[config.mk]
export PLATFORM = asap7
export DESIGN_NAME = pow_int_seq
export DESIGN_NICKNAME = d
export VERILOG_FILES = /design/src/rtl/pow_int_seq.sv
export SDC_FILE = /design/constraint.sdc
export NUM_CORES = 1
export LEC_CHECK = 0
export ABC_AREA = 1
export BUFFER_PORTS_ARGS = -buffer_cell BUFx2_ASAP7_75t_R
export CAP_MARGIN = 20
export CORE_ASPECT_RATIO = 0.5
export CORE_MARGIN = 2.5
export CORE_UTILIZATION = 30
export CORNER = WC
export DETAILED_ROUTE_END_ITERATION = 12
export GPL_TIMING_DRIVEN = 0
export PLACE_DENSITY = 0.46
export SYNTH_ARGS = -nofsm -noshare
export SYNTH_HDL_FRONTEND = slang
export SYNTH_SLANG_ARGS = --single-unit
export TNS_END_PERCENT = 5
[constraint.sdc]
# times in ps, capacitances in fF
create_clock -name clk -period 520 [get_ports clk]
set_input_delay 26 -clock clk [delete_from_list [all_inputs] [get_ports clk]]
set_output_delay 26 -clock clk [all_outputs]
set_load 1 [all_outputs]
[src/rtl/pow_int_seq.sv]
// pow_int_seq: computes base^int(expo) by left-to-right square-and-multiply on a shared fp32 multiplier.
// Optional multiplier watchdog is compiled in with POW_MUL_TIMEOUT_EN.
//
// state | meaning
// ------+-----------------------------------------------------------
// IDLE  | waiting for start; result/frac_out/err hold last outcome
// SPLIT | waiting SPLIT_LAT cycles for the external int/frac splitter
// LOAD  | sample splitter, acc = base, index = msb(int) - 1
// SQR   | acc = acc * acc via multiplier handshake
// MUL   | acc = acc * base via multiplier handshake
// DONE  | one-cycle done pulse, result/frac_out/err valid
module pow_int_seq #(
    parameter int SPLIT_LAT = 1,
    parameter int INT_W     = 7
) (
    input  logic        clk,
    input  logic        rst_n,
    input  logic        start,
    input  logic [31:0] base,
    input  logic [31:0] expo,
    output logic [31:0] split_ip,
    input  logic [31:0] split_int,
    input  logic [31:0] split_frac,
    output logic        mul_req,
    output logic [31:0] mul_a,
    output logic [31:0] mul_b,
    input  logic        mul_ack,
    input  logic [31:0] mul_p,
    output logic        busy,
    output logic        done,
    output logic        err,
    output logic [31:0] result,
    output logic [31:0] frac_out
);

    localparam int IDX_W = (INT_W > 1) ? $clog2(INT_W) : 1;
    localparam int LAT_W = 16;
    localparam logic [LAT_W-1:0] LAT_LOAD = LAT_W'((SPLIT_LAT > 1) ? SPLIT_LAT - 1 : 0);

    typedef enum logic [2:0] {
        IDLE  = 3'd0,
        SPLIT = 3'd1,
        LOAD  = 3'd2,
        SQR   = 3'd3,
        MUL   = 3'd4,
        DONE  = 3'd5
    } state_t;

    state_t             state_q, state_d;
    logic [31:0]        base_q, base_d;
    logic [31:0]        expo_q, expo_d;
    logic [LAT_W-1:0]   lat_q, lat_d;
    logic [INT_W-1:0]   int_q, int_d;
    logic [IDX_W-1:0]   idx_q, idx_d;
    logic [31:0]        acc_q, acc_d;
    logic [31:0]        frac_q, frac_d;
    logic               req_q, req_d;
    logic [31:0]        a_q, a_d;
    logic [31:0]        b_q, b_d;
    logic               err_q, err_d;
    logic [31:0]        result_q, result_d;
    logic [31:0]        frac_out_q, frac_out_d;

`ifdef POW_MUL_TIMEOUT_EN
    // Loaded with 62 so the request stays up for exactly 63 unanswered cycles.
    localparam logic [5:0] WD_LOAD = 6'd62;
    logic [5:0]         wd_q, wd_d;
`endif

    logic               expo_bad;
    logic [IDX_W-1:0]   msb;
    logic               msb_vld;
    logic               finish;
    logic               finish_err;
    logic [31:0]        finish_val;
    logic               unused_split;

    assign unused_split = ^split_int[31:INT_W];

    assign expo_bad = expo[31] | (expo[30:23] < 8'd128) | (expo[30:23] > 8'd133);

    always_comb begin
        msb     = '0;
        msb_vld = 1'b0;
        for (int i = 0; i < INT_W; i++) begin
            if (split_int[i]) begin
                msb     = IDX_W'(i);
                msb_vld = 1'b1;
            end
        end
    end

    always_comb begin
        state_d    = state_q;
        base_d     = base_q;
        expo_d     = expo_q;
        lat_d      = lat_q;
        int_d      = int_q;
        idx_d      = idx_q;
        acc_d      = acc_q;
        frac_d     = frac_q;
        req_d      = req_q;
        a_d        = a_q;
        b_d        = b_q;
        err_d      = err_q;
        result_d   = result_q;
        frac_out_d = frac_out_q;
        finish     = 1'b0;
        finish_err = 1'b0;
        finish_val = '0;
`ifdef POW_MUL_TIMEOUT_EN
        wd_d       = wd_q;
`endif

        case (state_q)
            IDLE: begin
                if (start) begin
                    base_d     = base;
                    expo_d     = expo;
                    lat_d      = LAT_LOAD;
                    err_d      = 1'b0;
                    result_d   = '0;
                    frac_out_d = '0;
                    if (expo_bad) begin
                        finish     = 1'b1;
                        finish_err = 1'b1;
                    end else begin
                        state_d = SPLIT;
                    end
                end
            end

            SPLIT: begin
                if (lat_q == '0) begin
                    state_d = LOAD;
                end else begin
                    lat_d = lat_q - LAT_W'(1);
                end
            end

            LOAD: begin
                int_d  = split_int[INT_W-1:0];
                frac_d = split_frac;
                acc_d  = base_q;
                // A zero integer part has no defined power here; report it as an error.
                if (!msb_vld) begin
                    finish     = 1'b1;
                    finish_err = 1'b1;
                end else if (msb == '0) begin
                    finish     = 1'b1;
                    finish_val = base_q;
                end else begin
                    idx_d   = msb - IDX_W'(1);
                    state_d = SQR;
                end
            end

            SQR, MUL: begin
                if (!req_q) begin
                    req_d = 1'b1;
                    a_d   = acc_q;
                    b_d   = (state_q == SQR) ? acc_q : base_q;
`ifdef POW_MUL_TIMEOUT_EN
                    wd_d  = WD_LOAD;
`endif
                end else if (mul_ack) begin
                    req_d = 1'b0;
                    acc_d = mul_p;
                    if ((state_q == SQR) && int_q[idx_q]) begin
                        state_d = MUL;
                    end else if (idx_q == '0) begin
                        finish     = 1'b1;
                        finish_val = mul_p;
                    end else begin
                        idx_d   = idx_q - IDX_W'(1);
                        state_d = SQR;
                    end
                end
`ifdef POW_MUL_TIMEOUT_EN
                else if (wd_q == '0) begin
                    req_d      = 1'b0;
                    finish     = 1'b1;
                    finish_err = 1'b1;
                end else begin
                    wd_d = wd_q - 6'd1;
                end
`endif
            end

            DONE: begin
                state_d = IDLE;
            end

            default: begin
                state_d = IDLE;
            end
        endcase

        if (finish) begin
            state_d    = DONE;
            err_d      = finish_err;
            result_d   = finish_err ? 32'd0 : finish_val;
            frac_out_d = finish_err ? 32'd0 : frac_d;
        end
    end

    always_ff @(posedge clk or negedge rst_n) begin
        if (!rst_n) begin
            state_q    <= IDLE;
            base_q     <= '0;
            expo_q     <= '0;
            lat_q      <= '0;
            int_q      <= '0;
            idx_q      <= '0;
            acc_q      <= '0;
            frac_q     <= '0;
            req_q      <= 1'b0;
            a_q        <= '0;
            b_q        <= '0;
            err_q      <= 1'b0;
            result_q   <= '0;
            frac_out_q <= '0;
`ifdef POW_MUL_TIMEOUT_EN
            wd_q       <= '0;
`endif
        end else begin
            state_q    <= state_d;
            base_q     <= base_d;
            expo_q     <= expo_d;
            lat_q      <= lat_d;
            int_q      <= int_d;
            idx_q      <= idx_d;
            acc_q      <= acc_d;
            frac_q     <= frac_d;
            req_q      <= req_d;
            a_q        <= a_d;
            b_q        <= b_d;
            err_q      <= err_d;
            result_q   <= result_d;
            frac_out_q <= frac_out_d;
`ifdef POW_MUL_TIMEOUT_EN
            wd_q       <= wd_d;
`endif
        end
    end

    assign split_ip = expo_q;
    assign mul_req  = req_q;
    assign mul_a    = a_q;
    assign mul_b    = b_q;
    assign busy     = (state_q != IDLE);
    assign done     = (state_q == DONE);
    assign err      = err_q;
    assign result   = result_q;
    assign frac_out = frac_out_q;

endmodule

==> Flow_metrics.wiki, run 1 <==
{| class="wikitable"
! Metric !! Value
|-
| Routed wl M4 || about 300 um
|-
| M2 Wirelength || about 2500 um
|-
| Count of antenna-violating nets left after detailed routing || 0
|-
| Number of distinct standard cells referenced by the synthesized netlist || 35
|-
| Synth warnings || 1
|-
| Pin count of the biggest net entering global routing || 66
|-
| M3 wire length || 3166 um
|-
| Number of max-cap violations || 0
|-
| Horizontal die dimension || 42.88 um
|-
| RD Place Congestion || ~0.55
|-
| TritonCTS clock tree || built
|-
| Post-synthesis area per instance || roughly 0.14 um2
|-
| Critical path class || reg2reg
|-
| Standard cell core area || slightly above 700 um2
|-
| Final-stage net count || 2682
|-
| Most instantiated flip-flop cell in the synthesis netlist || DFFASRHQNx1
|-
| Count of port buffers added during placement || 302
|-
| Final Hold Fails || 0
|-
| Arr. time, crit path || 609 ps
|-
| Total setup violations reported at the end of the flow || 0
|-
| Number of primary I/O pins || approximately 330
|-
| Area taken by flip-flops and latches || about 110 um2
|-
| Final global-route overflow total || 0
|-
| Worst hold path startpoint || base[26]
|-
| First-pass iteration count of the detailed router || 4
|-
| Seq/Total Area, Yosys || between 50 and 60%
|-
| Required arrival time at the worst endpoint || between 600 and 700 ps
|-
| Pin slew with the least headroom to its limit || between 100 and 150 ps
|-
| Number of antenna repair diodes || 0
|-
| Clk slew on worst S/H paths || 26 ps
|-
| First-pass GRT wire length || between 9000 and 10000 um
|-
| Post-route clock period utilization || 99.79%
|-
| Number of buffers added by the clock tree synthesis step || 17
|-
| Die extent in y || around 24 um
|-
| Lkg Pwr || between 2 and 3 uW
|-
| Cell area after synthesis || roughly 220 um2
|-
| Ratio of routed vias to standard cells || 6.224
|-
| Final count of pins violating max slew || 0
|-
| Root buffer cell || BUFx8
|-
| CTS H-tree depth || 1
|-
| Vias in the first global route || around 16000
|-
| Area taken by multi-input logic gates || 85.16 um2
|-
| Capturing element type of the critical path || flop
|-
| VDD IR max || between 2000 and 3000 uV
|-
| Critical path peak fanout || 6
|-
| Number of vias in the routed layout || between 15000 and 20000
|-
| Layout area overhead || 35.93%
|-
| Worst-case hold slack || approximately 8.4 ps
|-
| Outcome || complete, no violations
|-
| Final routed DRC violation total || 0
|-
| Async SR Flop Fraction || 100.0%
|-
| Crit path launch type || flop
|-
| RSZ-0062 raised after global routing || true
|-
| # clock sinks || 287
|-
| Flop and latch count out of synthesis || between 200 and 300
|-
| Most common cell after layout, fill and taps aside || BUFx2
|-
| GRT Total Usage || 7.298%
|-
| Skew final || between 10 and 15 ps
|-
| Highest attainable clock frequency || between 1500 and 2000 MHz
|-
| Class of the most critical hold timing path || in2reg
|-
| Clock network latency to the later pin of the worst-skew pair || about 120 ps
|-
| Total die area || around 1000 um2
|-
| Cell count after placement || ~2300
|-
| Number of placement rows || 69
|-
| Number of fillers in the final layout || about 3800
|-
| Launching instance or port of the critical path || state_q[1]
|-
| Number of DRC markers after the initial detailed-route iteration || about 260
|-
| Post-detailed-placement half-perimeter wirelength || a little under 5000 um
|-
| Total wirelength of the detailed-routed design || about 6400 um
|-
| Power Dens Cells || around 9400 nW/um2
|-
| Commonest cells after routing, fill and taps aside || BUFx2, DFFASRHQNx1, TIEHIx1
|-
| Wire per inst || about 2.4 um
|-
| Bufs on Longest Clock Path || 3
|-
| Initial core utilization || 30.57%
|-
| Number of standard cells after synthesis || roughly 1500
|-
| Crit path time final || ~520 ps
|-
| Ratio of cells with drive above 1 in the final layout || a little under two fifths
|-
| Post-route insts no fill || between 2000 and 3000
|-
| Worst reg2reg path startpoint || state_q[1]
|-
| Rel. slew slack || between 50% and 60%
|}
## logic make-up after synthesis
family | after synthesis | synth area share (%)
AOI/OAI and AO/OA | 411 | 19.46
other | 1 | 0.02032
and+or+nand+nor | 435 | 19.94
buffers and inverters | 383 | 9.969
DFF | 287 | 50.54
xor gates and xnor gates | 1 | 0.07450
## layer usage
layer | up-vias | part of all wire [%] | global-route usage, %
M1 | 6444 | - | -
M2 | 9352 | 39 | 15.64
M3 | 679 | 49 | 15.24
M4 | 314 | 4.8 | 1.518
M5 | 4 | 7.4 | 3.086
M6 | 0 | 0 | 0
M7 | - | 0 | 0
## worst max-delay path: stages (launching register included)
cell and delay (ps):
DFFASRHQNx1 116, INVx2 25, AND3x4 53, INVx5 20
AOI21x1 33, INVx2 21, OAI21x1 35, NAND2x2 26
INVx4 26, NAND2x2 30, BUFx6f 42, BUFx6f 32
OAI21x1 18
## final cells by class
class                      count  share of cell area (%)
multi-input combinational    847                   29.10
sequential                   287                   37.18
buffer                       116                   3.403
tie                          287                   4.290
inverter                     267                   4.095
tap                          173                   1.724
clock buffer                  25                   2.117
timing repair buffer         695                   18.06
clock inverter                 1                 0.02989
## power by group
part	internal (uW)	switching, uW
Combinational	694	780
Sequential	763	140
Clock	194	179
Total	1650	1100
## cells in the mapped netlist, types with 2 or more instances
cell type	n	area [um2]
DFFASRHQNx1	287	108.8
INVx1	258	11.28
AO21x1	246	21.52
NOR2x1	192	16.80
NAND2x1	127	11.11
BUFx2	96	6.998
NAND3x1	51	8.179
OAI21x1	50	5.832
AOI21x1	32	3.732
AOI22x1	32	4.666
OA211x2	32	3.732
AND2x2	30	2.624
BUFx3	12	1.050
OA21x2	12	1.225
NAND2x2	10	1.458
OR3x1	9	0.7873
AOI211x1	6	1.050
INVx2	6	0.3499
AND3x1	5	0.4374
BUFx12f	4	1.050
BUFx4f	3	0.3499
INVx3	2	0.1458
NOR2x2	2	0.2916
OR2x2	2	0.1750
OR4x1	2	0.2041
## state kept, by name (all words and copies together), names as in the netlist
register and count:
state_q 3, mul_b 32, mul_a 32, base_q 32, lat_q 16, frac_q 32
split_ip 32, err 1, idx_q 3, acc_q 32, result 32, frac_out 32
mul_req 1, int_q 7
## timing repair
| item | 4_1_cts | 5_1_grt |
|---|---|---|
| endpoints found under the setup margin | 131 | 96 |
| gates cloned | 2 | 0 |
| setup buffers | 18 | 8 |
| endpoints found under the hold margin | 337 | 1 |
| pin swaps | 6 | 4 |
| hold buffers | 360 | 1 |
## path summary, 6_finish.rpt
| path | endpoint | slack, ps | depth (start not counted) |
|---|---|---|---|
| worst max-delay path | frac_out[12] | 1 | 12 |
| worst min-delay path | base_q[26] | 8 | 5 |
| worst max register to register | frac_out[12] | 1 | 12 |
| worst min register to register | frac_out[31] | 81 | 1 |
| max in group asynchronous | split_ip[6] | 367 | 6 |
| min in group asynchronous | mul_b[28] | 8 | 5 |
## stage by stage
step                TNS [ps]  utilization [%]  power (uW)  cell area [um2]  setup WS [ps]
floorplan                  0                -        1917            227.8          25.70
global placement     -137482            36.19        2254            254.9         -517.1
detailed placement     -2853            36.45        2255            256.7         -46.49
CTS                 -0.06484            41.42        2766            291.7       -0.06484
global route          -240.5            41.56        2880            292.7         -13.46
finish                     0            41.56        2751            292.7          1.089
No activity file was read; power rests on OpenSTA's default activity.
==> run 2, diff against run 1 <==
--- a/config.mk
+++ b/config.mk
@@ -13,8 +13,9 @@
 export CORE_UTILIZATION = 30
 export CORNER = WC
 export DETAILED_ROUTE_END_ITERATION = 12
-export GPL_TIMING_DRIVEN = 0
+export GPL_TIMING_DRIVEN = 1
 export PLACE_DENSITY = 0.46
+export RECOVER_POWER = 25
 export SYNTH_ARGS = -nofsm -noshare
 export SYNTH_HDL_FRONTEND = slang
 export SYNTH_SLANG_ARGS = --single-unit
==> Flow_metrics.wiki, run 2 (synthesized netlist as in run 1, its figures left out) <==
{| class="wikitable"
! Metric !! Value
|-
| Outcome || finished, violations left
|-
| Violations in the final reports || max-slew violations
|-
| Ratio of routed vias to standard cells || approximately 6
|-
| Crit path launch type || flop
|-
| Class of the most critical hold timing path || in2reg
|-
| # clock sinks || around 290
|-
| Cell count after placement || about 2200
|-
| Layout area overhead || 33.37%
|-
| Skew final || 11.31 ps
|-
| GRT Total Usage || 6.936%
|-
| Total setup violations reported at the end of the flow || 0
|-
| Critical path's largest stage delay || approximately 120 ps
|-
| CTS H-tree depth || 1
|-
| Number of buffers added by the clock tree synthesis step || 17
|-
| R2R Path End || frac_out[15]
|-
| Final count of pins violating max slew || about 180
|-
| Power Dens Cells || between 9000 and 10000 nW/um2
|-
| Root buffer cell || BUFx8
|-
| Critical path peak fanout || 19
|-
| CP most frequent cell || INVx2
|-
| Worst-path cell chain || INVx2 -> AND3x4 -> INVx2 -> AOI21x1 -> INVx2 -> OAI21x1 -> NAND2x2 -> INVx4 -> NAND2x2 -> BUFx6f -> OAI21x1
|-
| Crit path time final || 502.0 ps
|-
| Post-route insts no fill || between 2000 and 3000
|-
| Critical path class || reg2reg
|-
| First-pass iteration count of the detailed router || 4
|-
| Arr. time, crit path || 593 ps
|-
| Count of antenna-violating nets left after detailed routing || 0
|-
| Standard cell core area || approximately 700 um2
|-
| RSZ-0062 raised after global routing || true
|-
| Final global-route overflow total || 0
|-
| Pin count of the biggest net entering global routing || 67
|-
| Clock network latency to the later pin of the worst-skew pair || ~130 ps
|-
| Number of fillers in the final layout || approximately 3800
|-
| Rel. slew slack || -38.67%
|-
| Number of max-cap violations || 0
|-
| Post-detailed-placement half-perimeter wirelength || 4533 um
|-
| Horizontal die dimension || roughly 43 um
|-
| Final Hold Fails || 0
|-
| Capturing element type of the critical path || flop
|-
| Worst reg2reg path startpoint || state_q[1]
|-
| Clk slew on worst S/H paths || ~24 ps
|-
| Number of DRC markers after the initial detailed-route iteration || roughly 300
|-
| Setup crit end || frac_out[15]
|-
| R2r setup slk || ~18 ps
|-
| TritonCTS clock tree || built
|-
| Post-route worst setup slack || ~18 ps
|-
| Pin slew with the least headroom to its limit || 443.7 ps
|-
| Launching instance or port of the critical path || state_q[1]
|-
| Worst slack at placement || approximately 11 ps
|-
| Number of placement rows || a little under 70
|-
| Total wirelength of the detailed-routed design || slightly above 6000 um
|-
| Final-stage net count || 2637
|-
| Die extent in y || ~24 um
|-
| Post-route clock period utilization || between 90% and 100%
|-
| Initial core utilization || between 30% and 40%
|-
| Count of port buffers added during placement || a little over 300
|-
| Number of vias in the routed layout || roughly 16000
|-
| Wire per inst || about 2.3 um
|-
| Lkg Pwr || between 2 and 3 uW
|-
| Required arrival time at the worst endpoint || between 600 and 700 ps
|-
| Total die area || between 1000 and 1500 um2
|-
| First-pass GRT wire length || ~9000 um
|-
| VDD IR max || ~3400 uV
|-
| Number of antenna repair diodes || 0
|-
| Post-Route Setup TNS || 0 ps
|-
| Final routed DRC violation total || 0
|-
| Vias in the first global route || approximately 15000
|-
| Highest attainable clock frequency || ~2000 MHz
|-
| Standard cell with the maximum stage delay on the critical path || DFFASRHQNx1
|-
| Bufs on Longest Clock Path || 3
|-
| Number of primary I/O pins || approximately 330
|-
| Most common cell after layout, fill and taps aside || BUFx2
|-
| Ratio of cells with drive above 1 in the final layout || between 30% and 40%
|-
| RD Place Congestion || ~0.55
|-
| Number of cells on the worst reg-to-reg path || 11
|-
| Commonest cells after routing, fill and taps aside || BUFx2, DFFASRHQNx1, TIEHIx1
|}
[run 2: changes by cell type in the layout (fill, tap and decap cells not counted), moves of 3 or more]
| cell | previous run | this run |
|---|---|---|
| BUFx4f | 4 | 1 |
| BUFx12f | 4 | 0 |
| INVx3 | 3 | 7 |
| BUFx3 | 26 | 14 |
| BUFx6f | 11 | 22 |
| BUFx2 | 763 | 732 |
| BUFx10 | 3 | 0 |
| BUFx5 | 0 | 3 |
| BUFx24 | 4 | 0 |
[run 2: layer usage]
metal	track usage [%]	vias up	wire [um]
M7	0	-	0
M6	0	0	0
M5	3.162	4	488
M4	1.580	308	311
M3	13.96	650	2914
M2	15.16	9103	2386
M1	-	6356	-
[run 2: worst min-delay path by stage]
stage	start	cells past startpoint	endpoint	slack [ps]
after global placement	rst_n	1	mul_b[30]	47
final	base[14]	5	base_q[14]	9
after floorplan	rst_n	0	acc_q[0]	-2
after CTS	expo[3]	5	split_ip[3]	0.8
after detailed placement	rst_n	1	mul_b[30]	47
after global routing	base[14]	5	base_q[14]	0.4
[run 2: through the flow]
stage	cell area (um2)	total power [uW]	util, %	hold WS (ps)
finish	287.1	2637	40.77	8.694
floorplan	227.8	1917	-	-2.248
global route	287.1	2766	40.77	0.3560
CTS	287.0	2661	40.76	0.7924
detailed placement	252.4	2186	35.83	46.82
global placement	252.4	2182	35.83	47.35
[run 2: timing repair]
| item | CTS | global route |
|---|---|---|
| pin swaps | 0 | 0 |
| hold buffers | 393 | 4 |
| hold endpoints to repair | 260 | 4 |
| setup endpoints to repair | 1 | 103 |
| cloned | 0 | 0 |
| setup buffers | 0 | 1 |
[run 2: area by class of cell]
cell class	count	area (um2)	area share (%)
flip-flops and latches	287	108.8	37.89
multi-input cells	847	84.99	29.60
repair buffers	766	57.85	20.15
tie cells	287	12.55	4.372
inverters	267	11.98	4.174
clock buffers	25	5.701	1.985
well taps	173	5.045	1.757
clock inverters	3	0.2187	0.07617
[run 2: power breakdown]
part	total, uW	leakage (uW)	internal, uW	switching [uW]
clock network	358	0.122	177	181
logic	1370	2.10	630	741
registers	905	0.626	763	141
total	2640	2.85	1570	1060
[run 2: worst max-delay path: cells and delay by family, from the launching register on]
family,cells,cell delay (ps)
simple gates,3,105
buf+inv,5,143
flops,1,121
compound gates,3,92
==> run 3, diff against run 2 <==
--- a/config.mk
+++ b/config.mk
@@ -6,15 +6,15 @@
 export NUM_CORES = 1
 export LEC_CHECK = 0
 export ABC_AREA = 1
-export BUFFER_PORTS_ARGS = -buffer_cell BUFx2_ASAP7_75t_R
 export CAP_MARGIN = 20
 export CORE_ASPECT_RATIO = 0.5
 export CORE_MARGIN = 2.5
 export CORE_UTILIZATION = 30
 export CORNER = WC
 export DETAILED_ROUTE_END_ITERATION = 12
+export DONT_BUFFER_PORTS = 1
 export GPL_TIMING_DRIVEN = 1
-export PLACE_DENSITY = 0.46
+export PLACE_DENSITY = 0.42
 export RECOVER_POWER = 25
 export SYNTH_ARGS = -nofsm -noshare
 export SYNTH_HDL_FRONTEND = slang
==> Flow_metrics.wiki, run 3 (synthesized netlist as in run 1, its figures left out) <==
{| class="wikitable"
! Metric !! Value
|-
| Crit path launch type || flop
|-
| Clk slew on worst S/H paths || approximately 24 ps
|-
| # clock sinks || between 200 and 300
|-
| Required arrival time at the worst endpoint || roughly 610 ps
|-
| Count of antenna-violating nets left after detailed routing || 0
|-
| Commonest cells after routing, fill and taps aside || BUFx2, DFFASRHQNx1, TIEHIx1
|-
| Number of DRC markers after the initial detailed-route iteration || 376
|-
| Critical path class || reg2reg
|-
| Final Hold Fails || 0
|-
| Ratio of routed vias to standard cells || between 6 and 7
|-
| Root buffer cell || BUFx8
|-
| Skew final || between 10 and 15 ps
|-
| Final-stage net count || around 2500
|-
| Vias in the first global route || 14360
|-
| Number of buffers added by the clock tree synthesis step || 18
|-
| Die extent in y || 23.94 um
|-
| RSZ-0062 raised after global routing || true
|-
| Number of vias in the routed layout || approximately 16000
|-
| CTS H-tree depth || 1
|-
| Number of placement rows || slightly below 70
|-
| Total setup violations reported at the end of the flow || 0
|-
| Outcome || finished, violations left
|-
| Most common cell after layout, fill and taps aside || BUFx2
|-
| Highest attainable clock frequency || approximately 2000 MHz
|-
| Initial core utilization || 30.57%
|-
| Bufs on Longest Clock Path || 3
|-
| Pin count of the biggest net entering global routing || 72
|-
| Final count of pins violating max slew || around 140
|-
| First-pass GRT wire length || 8933 um
|-
| Pin slew with the least headroom to its limit || about 510 ps
|-
| Number of max-cap violations || 0
|-
| Capturing element type of the critical path || flop
|-
| Count of port buffers added during placement || 0
|-
| Total cell area at the placement stage || about 230 um2
|-
| Final global-route overflow total || 0
|-
| GRT Total Usage || 6.912%
|-
| Rel. slew slack || -59.81%
|-
| Horizontal die dimension || between 40 and 50 um
|-
| RD Place Congestion || 0.5527
|-
| Violations in the final reports || max-slew violations
|-
| Total die area || between 1000 and 1500 um2
|-
| Number of primary I/O pins || 328
|-
| Post-detailed-placement half-perimeter wirelength || ~4500 um
|-
| Total wirelength of the detailed-routed design || ~6200 um
|-
| Total power after layout || between 2000 and 3000 uW
|-
| VDD IR max || ~2400 uV
|-
| Final routed DRC violation total || 0
|-
| Class of the most critical hold timing path || in2reg
|-
| Number of antenna repair diodes || 0
|-
| Lkg Pwr || between 2 and 3 uW
|-
| Clock network latency to the later pin of the worst-skew pair || 129 ps
|-
| TritonCTS clock tree || built
|-
| Ratio of cells with drive above 1 in the final layout || between 30% and 40%
|-
| Standard cell core area || between 700 and 800 um2
|-
| Wire per inst || between 2 and 2.5 um
|-
| Summed area of non-filler cells in the final layout || around 280 um2
|-
| Arr. time, crit path || between 500 and 600 ps
|-
| Critical path peak fanout || 20
|-
| Layout area overhead || 29.66%
|-
| First-pass iteration count of the detailed router || 4
|-
| Post-route clock period utilization || a little over nine tenths
|-
| Power Dens Cells || 9464 nW/um2
|-
| Crit path time final || around 500 ps
|}
-- run 3: cell count changes in the layout (fill, tap and decap cells not counted), moves of 2 or more --
cell,change
BUFx2,-132
BUFx6f,-2
BUFx10,+2
BUFx3,-4
BUFx16f,+2
BUFx5,+2
BUFx8,+2
-- run 3: stage by stage --
step                hold WS, ps  TNS, ps  cells  utilization [%]  setup slack, ps
floorplan                -2.248        0   1804                -            25.70
global placement          31.50        0   1934            32.80            8.794
detailed placement        31.21        0   1934            32.80            4.086
CTS                      -79.59        0   2361            37.95           0.5186
global route            -0.7059   -6.170   2529            39.64           -5.946
finish                    4.866        0   2529            39.64            15.40
-- run 3: cell type report --
type	instances	area, um2
Fill cell	3615	425.1
Sequential cell	287	108.8
Multi-Input combinational cell	847	84.99
Timing Repair Buffer	637	48.49
Tie cell	287	12.55
Inverter	267	11.98
Clock buffer	25	6.532
Tap cell	173	5.045
Clock inverter	6	0.7582
-- run 3: timing repair --
item / CTS / global route
pin swaps: 0 / 1
endpoints found under the setup margin: 1 / 83
hold endpoints to repair: 336 / 72
hold buffers: 395 / 165
setup buffers: 1 / 3
-- run 3: final timing paths --
| path | cells past startpoint | to | slack, ps | start |
|---|---|---|---|---|
| worst min-delay path | 6 | err | 5 | expo[30] |
| worst max register to register | 11 | result[20] | 15 | state_q[1] |
| worst min register to register | 1 | frac_out[5] | 81 | frac_out[5] |
| worst max-delay path | 11 | result[20] | 15 | state_q[1] |
| min in group asynchronous | 5 | idx_q[2] | 75 | rst_n |
| max in group asynchronous | 6 | result[19] | 137 | rst_n |
-- run 3: report_power, final --
| group | internal, uW | switching, uW |
|---|---|---|
| Clock | 210 | 191 |
| Combinational | 599 | 734 |
| Sequential | 763 | 143 |
-- run 3: worst max-delay path, stage by stage (launching register included) --
cell and delay, ps:
DFFASRHQNx1 106, BUFx3 46, NOR2x2 22, NAND2x2 18
NOR2x1 21, NAND2x1 24, NOR2x1 41, AND2x2 45
BUFx6f 47, AOI22x1 32, BUFx2 39, NAND2x1 19
-- run 3: per-layer routing --
metal,global-route usage (%),wire (um)
M7,0,0
M6,0,0
M5,2.975,485
M4,2.076,389
M3,13.26,2869
M2,15.58,2486
